File: src/rtl/display_pkg.sv
// Shared types and default 640x480@60 raster constants for the display scanout path.
package display_pkg;

    localparam int FB_W     = 128;
    localparam int FB_H     = 64;
    localparam int FB_AW    = 13;
    localparam int FB_COL_W = 7;
    localparam int FB_ROW_W = 6;
    localparam int CNT_W    = 10;

    localparam int DEF_H_ACTIVE = 640;
    localparam int DEF_H_FP     = 16;
    localparam int DEF_H_SYNC   = 96;
    localparam int DEF_H_BP     = 48;
    localparam int DEF_V_ACTIVE = 480;
    localparam int DEF_V_FP     = 10;
    localparam int DEF_V_SYNC   = 2;
    localparam int DEF_V_BP     = 33;

    typedef struct packed {
        logic [7:0] r;
        logic [7:0] g;
        logic [7:0] b;
    } pixel_t;

    // Per-pixel flags carried down the pipeline alongside the memory read.
    typedef struct packed {
        logic win;
        logic act;
        logic hsync;
        logic vsync;
        logic first;
    } flags_t;

endpackage

File: src/rtl/display_scanout_if.sv
// Framebuffer read port plus video output bundle of the scanout block.
interface display_scanout_if;
    import display_pkg::*;

    logic             mem_re;
    logic [FB_AW-1:0] mem_raddr;
    pixel_t           mem_rdata;
    logic [7:0]       vga_r;
    logic [7:0]       vga_g;
    logic [7:0]       vga_b;
    logic             vga_hs;
    logic             vga_vs;
    logic             vga_de;
    logic             frame_start;

    modport master (
        output mem_re, mem_raddr,
        input  mem_rdata,
        output vga_r, vga_g, vga_b, vga_hs, vga_vs, vga_de, frame_start
    );

    modport slave (
        input  mem_re, mem_raddr,
        output mem_rdata,
        input  vga_r, vga_g, vga_b, vga_hs, vga_vs, vga_de, frame_start
    );

endinterface

File: src/rtl/display_timing.sv
// Raster h/v counters and the raw stage-0 active, window and sync flags.
module display_timing
    import display_pkg::*;
#(
    parameter int unsigned H_ACTIVE = DEF_H_ACTIVE,
    parameter int unsigned H_FP     = DEF_H_FP,
    parameter int unsigned H_SYNC   = DEF_H_SYNC,
    parameter int unsigned H_BP     = DEF_H_BP,
    parameter int unsigned V_ACTIVE = DEF_V_ACTIVE,
    parameter int unsigned V_FP     = DEF_V_FP,
    parameter int unsigned V_SYNC   = DEF_V_SYNC,
    parameter int unsigned V_BP     = DEF_V_BP,
    parameter int unsigned SCALE    = 4,
    parameter int unsigned X_OFF    = 64,
    parameter int unsigned Y_OFF    = 112
) (
    input  logic             clk,
    input  logic             rst_n,
    output logic [CNT_W-1:0] o_h,
    output logic [CNT_W-1:0] o_v,
    output logic             o_active,
    output logic             o_window,
    output logic             o_hsync,
    output logic             o_vsync,
    output logic             o_first
);

    localparam logic [CNT_W-1:0] H_LAST = CNT_W'(H_ACTIVE + H_FP + H_SYNC + H_BP - 1);
    localparam logic [CNT_W-1:0] V_LAST = CNT_W'(V_ACTIVE + V_FP + V_SYNC + V_BP - 1);
    localparam logic [CNT_W-1:0] H_ACT  = CNT_W'(H_ACTIVE);
    localparam logic [CNT_W-1:0] V_ACT  = CNT_W'(V_ACTIVE);
    localparam logic [CNT_W-1:0] HS_LO  = CNT_W'(H_ACTIVE + H_FP);
    localparam logic [CNT_W-1:0] HS_HI  = CNT_W'(H_ACTIVE + H_FP + H_SYNC);
    localparam logic [CNT_W-1:0] VS_LO  = CNT_W'(V_ACTIVE + V_FP);
    localparam logic [CNT_W-1:0] VS_HI  = CNT_W'(V_ACTIVE + V_FP + V_SYNC);
    localparam logic [CNT_W-1:0] X_LO   = CNT_W'(X_OFF);
    localparam logic [CNT_W-1:0] X_HI   = CNT_W'(X_OFF + FB_W * SCALE);
    localparam logic [CNT_W-1:0] Y_LO   = CNT_W'(Y_OFF);
    localparam logic [CNT_W-1:0] Y_HI   = CNT_W'(Y_OFF + FB_H * SCALE);

    logic [CNT_W-1:0] r_h;
    logic [CNT_W-1:0] r_v;

    // NOTE: sequential state uses non-blocking assignments so every register samples pre-edge values.
    always_ff @(posedge clk or negedge rst_n) begin
        if (!rst_n) begin
            r_h <= '0;
            r_v <= '0;
        end else if (r_h == H_LAST) begin
            r_h <= '0;
            r_v <= (r_v == V_LAST) ? '0 : r_v + 1'b1;
        end else begin
            r_h <= r_h + 1'b1;
        end
    end

    assign o_h      = r_h;
    assign o_v      = r_v;
    assign o_active = (r_h < H_ACT) && (r_v < V_ACT);
    assign o_window = (r_h >= X_LO) && (r_h < X_HI) && (r_v >= Y_LO) && (r_v < Y_HI);
    assign o_hsync  = (r_h >= HS_LO) && (r_h < HS_HI);
    assign o_vsync  = (r_v >= VS_LO) && (r_v < VS_HI);
    assign o_first  = (r_h == '0) && (r_v == '0);

endmodule

File: src/rtl/display_scanout.sv
// Framebuffer scanout: window address generation and the 3-stage colour/sync alignment pipeline.
module display_scanout
    import display_pkg::*;
#(
    parameter int unsigned H_ACTIVE = DEF_H_ACTIVE,
    parameter int unsigned H_FP     = DEF_H_FP,
    parameter int unsigned H_SYNC   = DEF_H_SYNC,
    parameter int unsigned H_BP     = DEF_H_BP,
    parameter int unsigned V_ACTIVE = DEF_V_ACTIVE,
    parameter int unsigned V_FP     = DEF_V_FP,
    parameter int unsigned V_SYNC   = DEF_V_SYNC,
    parameter int unsigned V_BP     = DEF_V_BP,
    parameter int unsigned SCALE    = 4,
    parameter int unsigned X_OFF    = 64,
    parameter int unsigned Y_OFF    = 112,
    parameter pixel_t      BORDER   = 24'h000000
) (
    input  logic              clk,
    input  logic              rst_n,
    display_scanout_if.master dsp
);

    localparam int               SHIFT = $clog2(SCALE);
    localparam logic [CNT_W-1:0] X_LO  = CNT_W'(X_OFF);
    localparam logic [CNT_W-1:0] Y_LO  = CNT_W'(Y_OFF);

    logic [CNT_W-1:0]    w_h;
    logic [CNT_W-1:0]    w_v;
    logic                w_active;
    logic                w_window;
    logic                w_hsync;
    logic                w_vsync;
    logic                w_first;
    logic [FB_COL_W-1:0] w_col;
    logic [FB_ROW_W-1:0] w_row;
    pixel_t              w_rgb_next;

    logic             r_mem_re;
    logic [FB_AW-1:0] r_mem_raddr;
    flags_t           r_s1;
    flags_t           r_s2;
    pixel_t           r_rgb;
    logic             r_hs;
    logic             r_vs;
    logic             r_de;
    logic             r_fs;

    display_timing #(
        .H_ACTIVE (H_ACTIVE),
        .H_FP     (H_FP),
        .H_SYNC   (H_SYNC),
        .H_BP     (H_BP),
        .V_ACTIVE (V_ACTIVE),
        .V_FP     (V_FP),
        .V_SYNC   (V_SYNC),
        .V_BP     (V_BP),
        .SCALE    (SCALE),
        .X_OFF    (X_OFF),
        .Y_OFF    (Y_OFF)
    ) u_timing (
        .clk      (clk),
        .rst_n    (rst_n),
        .o_h      (w_h),
        .o_v      (w_v),
        .o_active (w_active),
        .o_window (w_window),
        .o_hsync  (w_hsync),
        .o_vsync  (w_vsync),
        .o_first  (w_first)
    );

    // Window-relative offset in counter width, then scaled down and truncated to memory coordinates.
    assign w_col = FB_COL_W'((w_h - X_LO) >> SHIFT);
    assign w_row = FB_ROW_W'((w_v - Y_LO) >> SHIFT);

    // NOTE: always_comb assigns a default first so no path can leave the output unassigned (no latch).
    always_comb begin
        w_rgb_next = '0;
        if (r_s2.win) begin
            w_rgb_next = dsp.mem_rdata;
        end else if (r_s2.act) begin
            w_rgb_next = BORDER;
        end
    end

    always_ff @(posedge clk or negedge rst_n) begin
        if (!rst_n) begin
            r_mem_re    <= 1'b0;
            r_mem_raddr <= '0;
            r_s1        <= '0;
            r_s2        <= '0;
            r_rgb       <= '0;
            r_hs        <= 1'b1;
            r_vs        <= 1'b1;
            r_de        <= 1'b0;
            r_fs        <= 1'b0;
        end else begin
            r_mem_re <= w_window;
            if (w_window) begin
                r_mem_raddr <= {w_row, w_col};
            end
            r_s1  <= '{win: w_window, act: w_active, hsync: w_hsync, vsync: w_vsync, first: w_first};
            r_s2  <= r_s1;
            r_rgb <= w_rgb_next;
            r_hs  <= ~r_s2.hsync;
            r_vs  <= ~r_s2.vsync;
            r_de  <= r_s2.act;
            r_fs  <= r_s2.first;
        end
    end

    assign dsp.mem_re      = r_mem_re;
    assign dsp.mem_raddr   = r_mem_raddr;
    assign dsp.vga_r       = r_rgb.r;
    assign dsp.vga_g       = r_rgb.g;
    assign dsp.vga_b       = r_rgb.b;
    assign dsp.vga_hs      = r_hs;
    assign dsp.vga_vs      = r_vs;
    assign dsp.vga_de      = r_de;
    assign dsp.frame_start = r_fs;

endmodule

File: src/flat_wrapper.sv
// flat-port wrapper written by rule: the top's interface ports become plain ports
module display_scanout_flat import display_pkg::*;
#(
    parameter int unsigned H_ACTIVE = DEF_H_ACTIVE,
    parameter int unsigned H_FP     = DEF_H_FP,
    parameter int unsigned H_SYNC   = DEF_H_SYNC,
    parameter int unsigned H_BP     = DEF_H_BP,
    parameter int unsigned V_ACTIVE = DEF_V_ACTIVE,
    parameter int unsigned V_FP     = DEF_V_FP,
    parameter int unsigned V_SYNC   = DEF_V_SYNC,
    parameter int unsigned V_BP     = DEF_V_BP,
    parameter int unsigned SCALE    = 4,
    parameter int unsigned X_OFF    = 64,
    parameter int unsigned Y_OFF    = 112,
    parameter pixel_t      BORDER   = 24'h000000
)
  (clk, rst_n, dsp_mem_re, dsp_mem_raddr, dsp_mem_rdata, dsp_vga_r, dsp_vga_g, dsp_vga_b, dsp_vga_hs, dsp_vga_vs, dsp_vga_de, dsp_frame_start);
  display_scanout_if dsp_i ();
  input  logic clk;
  input  logic rst_n;
  output wire logic [$bits(dsp_i.mem_re)-1:0] dsp_mem_re;
  output wire logic [$bits(dsp_i.mem_raddr)-1:0] dsp_mem_raddr;
  input wire logic [$bits(dsp_i.mem_rdata)-1:0] dsp_mem_rdata;
  output wire logic [$bits(dsp_i.vga_r)-1:0] dsp_vga_r;
  output wire logic [$bits(dsp_i.vga_g)-1:0] dsp_vga_g;
  output wire logic [$bits(dsp_i.vga_b)-1:0] dsp_vga_b;
  output wire logic [$bits(dsp_i.vga_hs)-1:0] dsp_vga_hs;
  output wire logic [$bits(dsp_i.vga_vs)-1:0] dsp_vga_vs;
  output wire logic [$bits(dsp_i.vga_de)-1:0] dsp_vga_de;
  output wire logic [$bits(dsp_i.frame_start)-1:0] dsp_frame_start;
  assign dsp_mem_re = dsp_i.mem_re;
  assign dsp_mem_raddr = dsp_i.mem_raddr;
  assign dsp_i.mem_rdata = dsp_mem_rdata;
  assign dsp_vga_r = dsp_i.vga_r;
  assign dsp_vga_g = dsp_i.vga_g;
  assign dsp_vga_b = dsp_i.vga_b;
  assign dsp_vga_hs = dsp_i.vga_hs;
  assign dsp_vga_vs = dsp_i.vga_vs;
  assign dsp_vga_de = dsp_i.vga_de;
  assign dsp_frame_start = dsp_i.frame_start;
  display_scanout #(.H_ACTIVE(H_ACTIVE), .H_FP(H_FP), .H_SYNC(H_SYNC), .H_BP(H_BP), .V_ACTIVE(V_ACTIVE), .V_FP(V_FP), .V_SYNC(V_SYNC), .V_BP(V_BP), .SCALE(SCALE), .X_OFF(X_OFF), .Y_OFF(Y_OFF), .BORDER(BORDER)) u_core (.clk(clk), .rst_n(rst_n), .dsp(dsp_i));
endmodule
File: config.mk
export PLATFORM = ihp-sg13g2
export DESIGN_NAME = display_scanout_flat
export DESIGN_NICKNAME = d
export VERILOG_FILES = /design/src/rtl/display_pkg.sv /design/src/rtl/display_scanout_if.sv /design/src/rtl/display_timing.sv /design/src/rtl/display_scanout.sv /design/src/flat_wrapper.sv
export SDC_FILE = /design/constraint.sdc
export NUM_CORES = 1
export LEC_CHECK = 0
export CAP_MARGIN = 10
export CORE_MARGIN = 22
export CORE_UTILIZATION = 55
export DETAILED_ROUTE_END_ITERATION = 16
export DONT_BUFFER_PORTS = 1
export HOLD_SLACK_MARGIN = 0.05
export PLACE_DENSITY = 0.79
export SETUP_SLACK_MARGIN = 0.15
export SLEW_MARGIN = 20
export SYNTH_ARGS = -nofsm -noshare
export SYNTH_HDL_FRONTEND = slang
export SYNTH_SLANG_ARGS = --single-unit
File: constraint.sdc
create_clock -name clk -period 1.65 [get_ports clk]
set_clock_uncertainty 0.1 [all_clocks]
set_input_delay 0.165 -clock clk [delete_from_list [all_inputs] [get_ports clk]]
set_output_delay 0.165 -clock clk [all_outputs]
set_load 0.01 [all_outputs]
; ---- Word level (Yosys, flattened, before mapping)
; Cells that the tools add are included.
; Widths: inputs -> output; s select.
[totals]
regBits = 71
in_bits = 26
[op_classes]
addsub = 4
order_cmp = 10
n_eq_ne = 2
n_mux = 3
bitwise_logic = 2
reduce_logical = 9
[ops]
columns = op, n
row1 = $lt 10x10->1 const B, 3
row2 = $lt 10x9->1 const B, 3
row3 = $mux 24, 1
row4 = $add 10x1->10 const B, 2
row5 = $eq 10x10->1 const B, 2
row6 = $ge 10x7->1 const B, 2
row7 = $logic_not 10->1, 2
row8 = $mux 10, 2
row9 = $ge 10x10->1 const B, 1
row10 = $ge 10x9->1 const B, 1
row11 = $sub 9x7->9 const B, 1
row12 = $sub 8x7->8 const B, 1
row13 = $logic_and 1x1->1, 7
row14 = $not 1->1, 2

; ---- Depth between registers and ports, before layout
; Gate-level depths: netlist (run 1).
[depth]
word_depth = 4
ltp_mapped = 7
depth_no_buf = 4

; ---- Hierarchy
; A second synthesis (run 1) with hierarchy kept.
[hier_totals]
cells_unflattened = 225
area_unflattened_um2 = 5183.7
[by_module_without_submodules]
columns = mod, instances, cells_per_inst, area_per_inst_um2
row1 = display_scanout, 1, 107, 3129.8
row2 = display_timing, 1, 118, 2053.9

; ---- Worst setup path before layout (run 1)
; No wires, ideal clock.
[synth_timing]
kind = reg-to-reg
start = register u_core.u_timing.r_h[2], in the netlist u_core.u_timing.o_h[2]
end = register u_core.u_timing.r_v[8], in the netlist u_core.u_timing.o_v[8]
setup_time_ns = 0.124
arrival_time_ns = 0.911
required_time_ns = 1.426
path_slack_ns = 0.515
path_stages_with_launch = 6
n_path_buf = 1
cell_sequence = dfrbpq_1 > and4_2 > nand2_2 > buf_4 > nor4_2 > xor2_1
[synth_via]
elab_chain_len = 1
[synth_lines]
columns = item, line
row1 = "start, declared", display_timing.sv:41  ; logic [CNT_W-1:0] r_h;
row2 = "start signal, assigned", display_timing.sv:53  ; r_h <= r_h + 1'b1;
row3 = $eq 10x10->1, display_timing.sv:49  ; end else if (r_h == H_LAST) begin
row4 = "end signal, assigned", display_timing.sv:51  ; r_v <= (r_v == V_LAST) ? '0 : r_v + 1'b1;
row5 = "end, declared", display_timing.sv:42  ; logic [CNT_W-1:0] r_v;
; Every way passes these cells.
; A chain may end at the register's enable or synchronous reset.

; ---- Final worst setup path (run 1)
[layout_timing]
start = register u_core.u_timing.r_v[5], in the netlist u_core.u_timing.o_v[5]
end = register u_core.r_mem_raddr[9], in the netlist u_core.dsp.mem_raddr[9]
[layout_via]
elab_chain_len = 3
elab_cells_between_ends = 4
[layout_lines]
columns = item, line
row1 = $ge 10x7->1, display_timing.sv:60  ; assign o_window = (r_h >= X_LO) && (r_h < X_HI) && (r_v >= Y_LO) && (r_v < Y_HI);
row2 = $logic_and 1x1->1, display_timing.sv:60
row3 = $logic_and 1x1->1 *, display_timing.sv:60
row4 = "end signal, assigned", display_scanout.sv:100  ; r_mem_raddr <= {w_row, w_col};
row5 = "end, declared", display_scanout.sv:39  ; logic [FB_AW-1:0] r_mem_raddr;
; Mark *: on every way between the ends. The rest lies on a longest branch, timed or not.

==> results of run 1 <==
==> synthesized netlist by cell type (all sizes together) (2+ instances only) <==
master,n
nand2b,2
and3,3
mux2,13
dfrbpq,71
nand3,9
nor4,8
nand2,11
a21oi,3
buf,12
xnor2,11
nand4,7
and2,28
xor2,6
nor3,10
inv,8
o21ai,9
or4,3
and4,2
nor2,2
==> worst max-delay path: cells and delay by family (launching register included) <==
kind | cells | cell delay [ps]
simple gates | 3 | 460
flops | 1 | 250
mux | 1 | 170
buf+inv | 1 | 210
==> cell usage in the layout (no fill, tap or decap), types with 2 or more instances in the layout <==
cell type,netlist,routed
a21oi_1,3,3
xor2_1,6,6
buf_1,4,13
inv_1,8,17
nor3_1,9,9
dlygate4sd3_1,0,25
buf_8,3,16
dfrbpq_1,71,71
o21ai_1,9,9
nand3_1,9,9
nand4_1,7,7
mux2_1,13,13
xnor2_1,11,11
nand2_1,10,10
or4_1,3,3
nor4_1,5,5
nor4_2,3,3
and2_1,28,28
and3_1,3,3
nand2b_1,2,2
==> worst paths after layout <==
kind                            cells past startpoint  slack [ps]                                  end                               start
worst max-delay path                                5         350  u_core.dsp.mem_raddr[9]$_DFFE_PN0P_  u_core.u_timing.o_v[5]$_DFFE_PN0P_
worst min-delay path                                0          90          u_core.dsp.vga_de$_DFF_PN0_            u_core.r_s2[3]$_DFF_PN0_
worst max register to register                      5         350  u_core.dsp.mem_raddr[9]$_DFFE_PN0P_  u_core.u_timing.o_v[5]$_DFFE_PN0P_
worst min register to register                      0          90          u_core.dsp.vga_de$_DFF_PN0_            u_core.r_s2[3]$_DFF_PN0_
max in group asynchronous                           2         970   u_core.u_timing.o_v[4]$_DFFE_PN0P_                               rst_n
min in group asynchronous                           2         420  u_core.dsp.mem_raddr[9]$_DFFE_PN0P_                               rst_n
==> cell families after synthesis <==
family	count (synthesis)	share of synthesized area (%)
mux	13	4.51
simple gates	87	16.9
xor+xnor	17	4.72
buf+inv	20	4.61
flops	71	66.5
compound gates	15	2.81
==> routing by layer <==
metal,track usage (%),wire length (um),vias up
Metal5,0,0,-
Metal2,14.9,4380,813
Metal1,-,-,927
Metal4,0,128,0
Metal3,9.95,4100,30
==> power breakdown <==
part / total, uW / internal (uW) / switching, uW
clock network: 1210 / 746 / 468
logic: 63.3 / 36.6 / 26.7
registers: 2310 / 2310 / 0
total: 3580 / 3090 / 495
==> state kept, by name (all words and copies together) (netlist names), 4 cells and up <==
register	cells
u_core.r_s2	5
u_core.dsp.mem_raddr	13
u_core.dsp.vga_r	8
u_core.dsp.vga_b	8
u_core.dsp.vga_g	8
u_core.r_s1	4
u_core.u_timing.o_h	10
u_core.u_timing.o_v	10
==> through the flow <==
| step | util [%] | std cells | hold slack (ps) |
|---|---|---|---|
| floorplan | - | 223 | 83.6 |
| global placement | 55.8 | 225 | 84.6 |
| detailed placement | 55.8 | 225 | 85.5 |
| CTS | 64.8 | 275 | -145 |
| global route | 65.5 | 277 | 97.4 |
| finish | 65.5 | 277 | 92.2 |
==> final cells by class <==
type | count | area (um^2)
repair buffers | 40 | 557
flip-flops and latches | 71 | 3480
clock buffers | 17 | 392
fillers | 378 | 3180
multi-input cells | 132 | 1510
inverters | 8 | 43.5
clock inverters | 9 | 49.0
==> flow_summary.yaml, run 1 <==
synthesis:
  ys_warn_count: 1
  ys.flop_type: "dfrbpq_1"
  seq_area_frac_synth_pct: 66.5
  syn_nets: 249
  yosysTopAreaCellShare_pct: 66.5
  synth_seq_cells: 71
  syn_area_per_cell_um2: 23.5
  synthTopCellsByArea: "dfrbpq_1 66%, and2_1 4.9%, mux2_1 4.5%"
  ys_types: 33
  syn_inst: 223
  netlist_area_mm2: 0.00523
  yosysTopAreaCell: "dfrbpq_1"
timing:
  fin_ws_ps: 349
  setup_tns_ps: 0
  setup_viol: 0
  layout_min_cycle_time_ps: 1300
  worst_slew_pin_slew_ps: 253
  maxSlewHeadroom_pct: 89.9
  fanout_violations: 2
  fmax_mhz: 769
  final_hold_viol_count: 0
  rsz0062_at_grt: "no"
  min_period_over_period_pct: 78.8
  slew_viol_final: 0
route:
  drc: 0
  post_drt_wl_per_cell_um: 31.1
  finalWirelength_um: 8610
  detail-route-antenna-nets: 0
  drtIter0Drc: 108
  drt-vias-per-instance: 6.39
  via_count: 1770
  first_pass_iters: 4
min_path:
  hp-class: "reg2reg"
clock_network:
  htreeDepth: 4
  cts_hold_buf: 24
  clock_path_buffers: 2
  cts-resized-gates: 0
  postCtsSetupBuffers: 0
  clock_latency_ps: 330
  path_clk_slew_ps: 30
  cts_made_buffers: 17
  cts.sinks: 71
  cts_tree: "built"
  clock-root-buffer: "buf_4"
floorplanning:
  dieHeight_um: 142
  rows: 25
  start_util_pct: 56.8
  io_pins: 68
  core_mm2: 0.00921
  tap_cells: 0
  die_area_mm2: 0.0200
  die_w_um: 142
cells_and_area:
  area_growth_pct: 15.3
  final_layout_size_suffix_gt1_share_pct: 9.39
  antenna_cells: 0
  fin_area_mm2: 0.00603
  layout.nets: 296
place:
  finalWeightedCongestion: 0.546
  dpl-instance-area_mm2: 0.00514
  port_buffers: 0
  dp_slack_ps: 370
  dp_hpwl_um: 5860
global_routing:
  grt.overflow.total: 0
  grt_pass1_vias: 1810
  grt_pass1_wl_um: 13000
  grt_max_degree: 72
  antenna_found_initial: 0
  grt_use_total_pct: 6.06
run_status:
  violations: "max-fanout violations"
  status: "complete, but fails checks"
power:
  cellLeakagePower_uw: 0.250
  power_density_mw_per_mm2: 594
  ir_drop_mv: 4.59
  totalPowerFinal_uw: 3580
worst_setup_path:
  cp_max_fo: 7
  start_kind: "register"
  crit_chain: "and3_1, or3_1, nand4_1, buf_1, mux2_1"
  slowest_delay_ps: 250
  crit_type: "reg2reg"
  required_ps: 1760
  crit_arrival_ps: 1410
  cp_slowest_cell: "dfrbpq_1"
  worst_setup_path_end_kind: "register"
job:
  maxCapViolCount: 0
No activity file was read; power rests on OpenSTA's default activity.
==> run 2: changes to the inputs <==
--- a/config.mk
+++ b/config.mk
@@ -7,11 +7,11 @@
 export LEC_CHECK = 0
 export CAP_MARGIN = 10
 export CORE_MARGIN = 22
-export CORE_UTILIZATION = 55
+export CORE_UTILIZATION = 54
 export DETAILED_ROUTE_END_ITERATION = 16
 export DONT_BUFFER_PORTS = 1
 export HOLD_SLACK_MARGIN = 0.05
-export PLACE_DENSITY = 0.79
+export PLACE_DENSITY = 0.8
 export SETUP_SLACK_MARGIN = 0.15
 export SLEW_MARGIN = 20
 export SYNTH_ARGS = -nofsm -noshare
==> constraint.sdc (replaced) <==
create_clock -name clk -period 1.1 [get_ports clk]
set_clock_uncertainty 0.1 [all_clocks]
set_input_delay 0.11 -clock clk [delete_from_list [all_inputs] [get_ports clk]]
set_output_delay 0.11 -clock clk [all_outputs]
set_load 0.01 [all_outputs]
==> flow_summary.yaml, run 2 (same netlist as run 1, synthesis figures left out) <==
route:
  drtIter0Drc: 125
  post_drt_wl_per_cell_um: 29.8
  wl_metal3_um: 4430
  drc: 0
  first_pass_iters: 4
  detail-route-antenna-nets: 0
  highest_layer: "Metal4"
  dr_wl_metal4_um: 179
  via_count: 1915
  drt-vias-per-instance: 5.87
  finalWirelength_um: 9710
  metal2_length_um: 5100
global_routing:
  grt.overflow.total: 0
  grt_pass1_vias: 1928
  grt_max_degree: 72
  grt_use_total_pct: 6.68
  grt_pass1_wl_um: 14400
  antenna_found_initial: 0
timing:
  worst_slew_pin_slew_ps: 186
  fanout_violations: 1
  fin_ws_ps: -31.1
  maxSlewHeadroom_pct: 92.6
  fmax_mhz: 884
  setup_tns_ps: -201
  layout_min_cycle_time_ps: 1130
  min_period_over_period_pct: 103
  whs_ps: -208
  rsz0062_at_grt: "yes"
  final_hold_viol_count: 71
  slew_viol_final: 0
  setup_viol: 13
cells_and_area:
  area_growth_pct: 25.9
  antenna_cells: 0
  fin_area_mm2: 0.00659
  fillers: 353
  final_layout_size_suffix_gt1_share_pct: 19.9
  layout_commonest_cell: "dfrbpq_1"
  layout.nets: 340
  largest_reg_flops: 13
  final_cell_mix: "61 x dfrbpq_1, 46 x buf_1, 27 x and2_1"
  final_cells: 326
floorplanning:
  tap_cells: 0
  core_mm2: 0.00925
  io_pins: 68
  dieHeight_um: 142
  die_w_um: 142
  start_util_pct: 56.5
  die_area_mm2: 0.0203
  rows: 25
clock_network:
  clock-root-buffer: "buf_4"
  cts_made_buffers: 17
  htreeDepth: 4
  cts_tree: "built"
  path_clk_slew_ps: 30
  clock_path_buffers: 2
  cts_hold_buf: 24
  cts.sinks: 71
  clock_latency_ps: 330
power:
  clock_power_share_pct: 35.1
  comb_power_share_pct: 1.0
  p_int_uw: 4680
  power.switching_uw: 739
  cellLeakagePower_uw: 0.225
  totalPowerFinal_uw: 5420
  power_density_mw_per_mm2: 822
  seqPwrFrac_pct: 63.9
  p_sw_share_pct: 13.6
  ir_drop_mv: 9.22
worst_setup_path:
  worst_setup_path_end_kind: "register"
  required_ps: 1210
  start_kind: "register"
  crit_type: "reg2reg"
  crit_arrival_ps: 1240
  cp_max_fo: 8
place:
  dp_slack_ps: -47.5
  port_buffers: 0
  dpl.cell_count: 260
  dpl-instance-area_mm2: 0.00546
  dp_hpwl_um: 6400
  finalWeightedCongestion: 0.550
run_status:
  status: "complete, but fails checks"
  violations: "negative hold slack, max-fanout violations, negative setup slack"
job:
  maxCapViolCount: 0
min_path:
  hp-class: "in2async"
[run 2: cell types whose count changed in the layout (fill, tap and decap cells not counted), moves of 3 or more]
cell	delta
buf_1	+33
dfrbpq_1	-10
dfrbpq_2	+10
buf_2	+7
buf_8	+6
buf_4	+5
nor3_1	-4
nor3_2	+4
nor4_1	-3
nor4_2	+3
[run 2: final timing paths]
| path | cells past startpoint | endpoint | start | slack, ps |
|---|---|---|---|---|
| max in group asynchronous | 0 | u_core.r_s1[0]$_DFF_PN0_ | rst_n | 1050 |
| min in group clk | 0 | u_core.r_s2[0]$_DFF_PN0_ | u_core.r_s1[0]$_DFF_PN0_ | 90 |
| max reg2reg | 5 | u_core.dsp.mem_raddr[12]$_DFFE_PN0P_ | u_core.u_timing.o_h[6]$_DFF_PN0_ | -30 |
| max | 5 | u_core.dsp.mem_raddr[12]$_DFFE_PN0P_ | u_core.u_timing.o_h[6]$_DFF_PN0_ | -30 |
| min reg2reg | 0 | u_core.r_s2[0]$_DFF_PN0_ | u_core.r_s1[0]$_DFF_PN0_ | 90 |
| min | 0 | u_core.u_timing.o_v[6]$_DFFE_PN0P_ | rst_n | -210 |
[run 2: through the flow]
step / hold slack, ps / utilization, %
finish: -208 / 71.2
global route: -196 / 71.2
floorplan: 83.6 / -
CTS: -181 / 70.6
global placement: 84.6 / 59.0
detailed placement: 86.1 / 59.0
[run 2: area by class of cell]
cell class	instances	area, um^2	share of cell area [%]
timing repair buffer	84	976	14.8
clock buffer	22	428	6.50
clock inverter	9	49.0	0.743
multi-input combinational	132	1590	24.1
sequential	71	3500	53.1
inverter	8	49.0	0.743
[run 2: routing by layer]
| metal | GRT usage, % | vias to the layer above |
|---|---|---|
| Metal1 | - | 1020 |
| Metal2 | 17.0 | 860 |
| Metal3 | 10.4 | 35 |
| Metal4 | 0.0938 | 0 |
| Metal5 | 0 | - |
[run 2: power groups by stage]
stage | registers, uW | logic, uW | clock network [uW]
finish | 3460 | 54.4 | 1900
global route | 3460 | 56.7 | 2030
CTS | 3460 | 53.7 | 1900
detailed placement | 3500 | 0.0259 | 0
global placement | 3500 | 0.0259 | 0
floorplan | 3500 | 0.0252 | 0
[run 2: repair_timing]
item	in CTS	in global routing
setup buffers	8	3
resized for setup	25	5
pin swaps	17	15
endpoints found under the setup margin	30	31
endpoints found under the hold margin	95	71
[run 2: critical path: stages (launching register included)]
cell,delay [ps]
dfrbpq_2,200
nor3_2,110
xnor2_1,120
nand4_1,170
buf_4,160
mux2_1,140
==> run 3: changes to the inputs <==
--- a/config.mk
+++ b/config.mk
@@ -6,12 +6,14 @@
 export NUM_CORES = 1
 export LEC_CHECK = 0
 export CAP_MARGIN = 10
+export CELL_PAD_IN_SITES_DETAIL_PLACEMENT = 1
+export CELL_PAD_IN_SITES_GLOBAL_PLACEMENT = 2
 export CORE_MARGIN = 22
-export CORE_UTILIZATION = 54
+export CORE_UTILIZATION = 39
 export DETAILED_ROUTE_END_ITERATION = 16
 export DONT_BUFFER_PORTS = 1
 export HOLD_SLACK_MARGIN = 0.05
-export PLACE_DENSITY = 0.8
+export PLACE_DENSITY = 0.81
 export SETUP_SLACK_MARGIN = 0.15
 export SLEW_MARGIN = 20
 export SYNTH_ARGS = -nofsm -noshare
==> flow_summary.yaml, run 3 (same netlist as run 1, synthesis figures left out) <==
floorplanning:
  core_mm2: 0.0131
  io_pins: 68
  dieHeight_um: 160
  rows: 30
  die_w_um: 160
  die_area_mm2: 0.0255
  start_util_pct: 39.9
  tap_cells: 0
worst_setup_path:
  required_ps: 1210
  crit_chain: "nor3_2, xnor2_1, nand4_1, buf_2, buf_4, mux2_1"
  cp_max_fo: 5
  reg2reg_slack_ps: -20
  reg2reg_depth: 6
  crit_arrival_ps: 1240
  start_kind: "register"
  rr_endpoint: "u_core.dsp.mem_raddr[9]$_DFFE_PN0P_"
  r2r_start: "u_core.u_timing.o_h[6]$_DFF_PN0_"
  worst_setup_path_end_kind: "register"
  cp_slowest_cell: "dfrbpq_2"
  slowest_delay_ps: 190
  crit_type: "reg2reg"
route:
  drc: 0
  via_count: 1955
  drt-vias-per-instance: 5.89
  finalWirelength_um: 10500
  drtIter0Drc: 64
  first_pass_iters: 4
  detail-route-antenna-nets: 0
  post_drt_wl_per_cell_um: 31.7
timing:
  fanout_violations: 1
  final_hold_viol_count: 71
  maxSlewHeadroom_pct: 92.4
  whs_ps: -215
  fmax_mhz: 890
  min_period_over_period_pct: 102
  fin_ws_ps: -23.6
  layout_min_cycle_time_ps: 1120
  rsz0062_at_grt: "yes"
  setup_viol: 13
  worst_slew_pin_slew_ps: 190
  slew_viol_final: 0
cells_and_area:
  largest_reg_flops: 13
  layout.nets: 345
  layout_commonest_cell: "dfrbpq_1"
  regArea_mm2: 0.00350
  finalCoreUtilization_pct: 50.8
  multiInputGateArea_mm2: 0.00159
  final_cell_mix: "60 x dfrbpq_1, 47 x buf_1, 27 x and2_1"
  antenna_cells: 0
  fillers: 801
  fin_area_mm2: 0.00666
  final_layout_size_suffix_gt1_share_pct: 22.0
  area_growth_pct: 27.3
global_routing:
  use_metal4_pct: 0
  grt_use_metal3_pct: 9.11
  grt_pass1_vias: 2111
  antenna_found_initial: 0
  grt_use_total_pct: 5.74
  grt.overflow.total: 0
  grt_pass1_wl_um: 15900
  grt_max_degree: 72
  top_usage_layer: "Metal2"
  metal2_usage_pct: 14.5
clock_network:
  cts_made_buffers: 17
  cts_tree: "built"
  cts.sinks: 71
  path_clk_slew_ps: 30
  cts_hold_buf: 24
  clock-root-buffer: "buf_4"
  clock_latency_ps: 330
  clock_path_buffers: 2
  htreeDepth: 4
place:
  dpl-instance-area_mm2: 0.00544
  finalWeightedCongestion: 0.579
  dp_hpwl_um: 6740
  port_buffers: 0
run_status:
  violations: "negative hold slack, max-fanout violations, negative setup slack"
  status: "complete, but fails checks"
job:
  maxCapViolCount: 0
min_path:
  hp-class: "in2async"
power:
  cellLeakagePower_uw: 0.424
  ir_drop_mv: 12.1
  power_density_mw_per_mm2: 816
## run 3: worst max-delay path, delay by kind of cell (launching register included)
family,cells,cell delay [ps]
flip-flops,1,190
buffers and inverters,2,220
multiplexers,1,130
AND/OR/NAND/NOR,2,240
XOR/XNOR,1,120
## run 3: final cells by class
type / instances / area share (%)
Sequential cell: 71 / 52.5
Timing Repair Buffer: 89 / 15.6
Clock inverter: 9 / 0.735
Multi-Input combinational cell: 132 / 23.9
Clock buffer: 23 / 6.54
Inverter: 8 / 0.763
## run 3: report_power, final
group          internal [uW]  switching, uW
sequential              3460              0
clock                   1180            738
combinational           45.8           9.80
total                   4690            748
## run 3: metal layers
metal | vias to the layer above | wire length [um]
Metal5 | - | 0
Metal4 | 0 | 97
Metal3 | 13 | 4770
Metal2 | 916 | 5660
Metal1 | 1026 | -
## run 3: how the worst max path moves through the flow
stage | from | endpoint | slack (ps) | depth (start not counted)
floorplan | u_core.u_timing.o_h[0]$_DFF_PN0_ | u_core.u_timing.o_v[8]$_DFFE_PN0P_ | -10 | 5
global placement | u_core.u_timing.o_v[6]$_DFFE_PN0P_ | u_core.dsp.mem_raddr[0]$_DFFE_PN0P_ | -30 | 5
detailed placement | u_core.u_timing.o_v[6]$_DFFE_PN0P_ | u_core.dsp.mem_raddr[11]$_DFFE_PN0P_ | -50 | 5
CTS | u_core.u_timing.o_h[6]$_DFF_PN0_ | u_core.dsp.mem_raddr[6]$_DFFE_PN0P_ | -40 | 5
global route | u_core.u_timing.o_h[2]$_DFF_PN0_ | u_core.u_timing.o_v[5]$_DFFE_PN0P_ | -80 | 5
finish | u_core.u_timing.o_h[6]$_DFF_PN0_ | u_core.dsp.mem_raddr[9]$_DFFE_PN0P_ | -20 | 6
## run 3: what timing repair did
action / in CTS / in global routing
hold endpoints to repair: 95 / 71
setup buffers: 10 / 8
setup endpoints to repair: 31 / 33
pin swaps: 20 / 9
gates resized for setup: 27 / 12
## run 3: per-stage QoR
stage / total power (uW) / hold WS [ps] / std cells / setup TNS [ps] / setup WS, ps
6_report: 5440 / -215 / 332 / -190 / -23.6
2_1_floorplan: 3500 / 83.6 / 223 / -14.9 / -14.9
3_5_place_dp: 3500 / 84.8 / 258 / -599 / -49.0
3_3_place_gp: 3500 / 84.1 / 258 / -341 / -30.2
5_1_grt: 5600 / -222 / 332 / -1190 / -80.1
4_1_cts: 5450 / -186 / 324 / -501 / -44.3
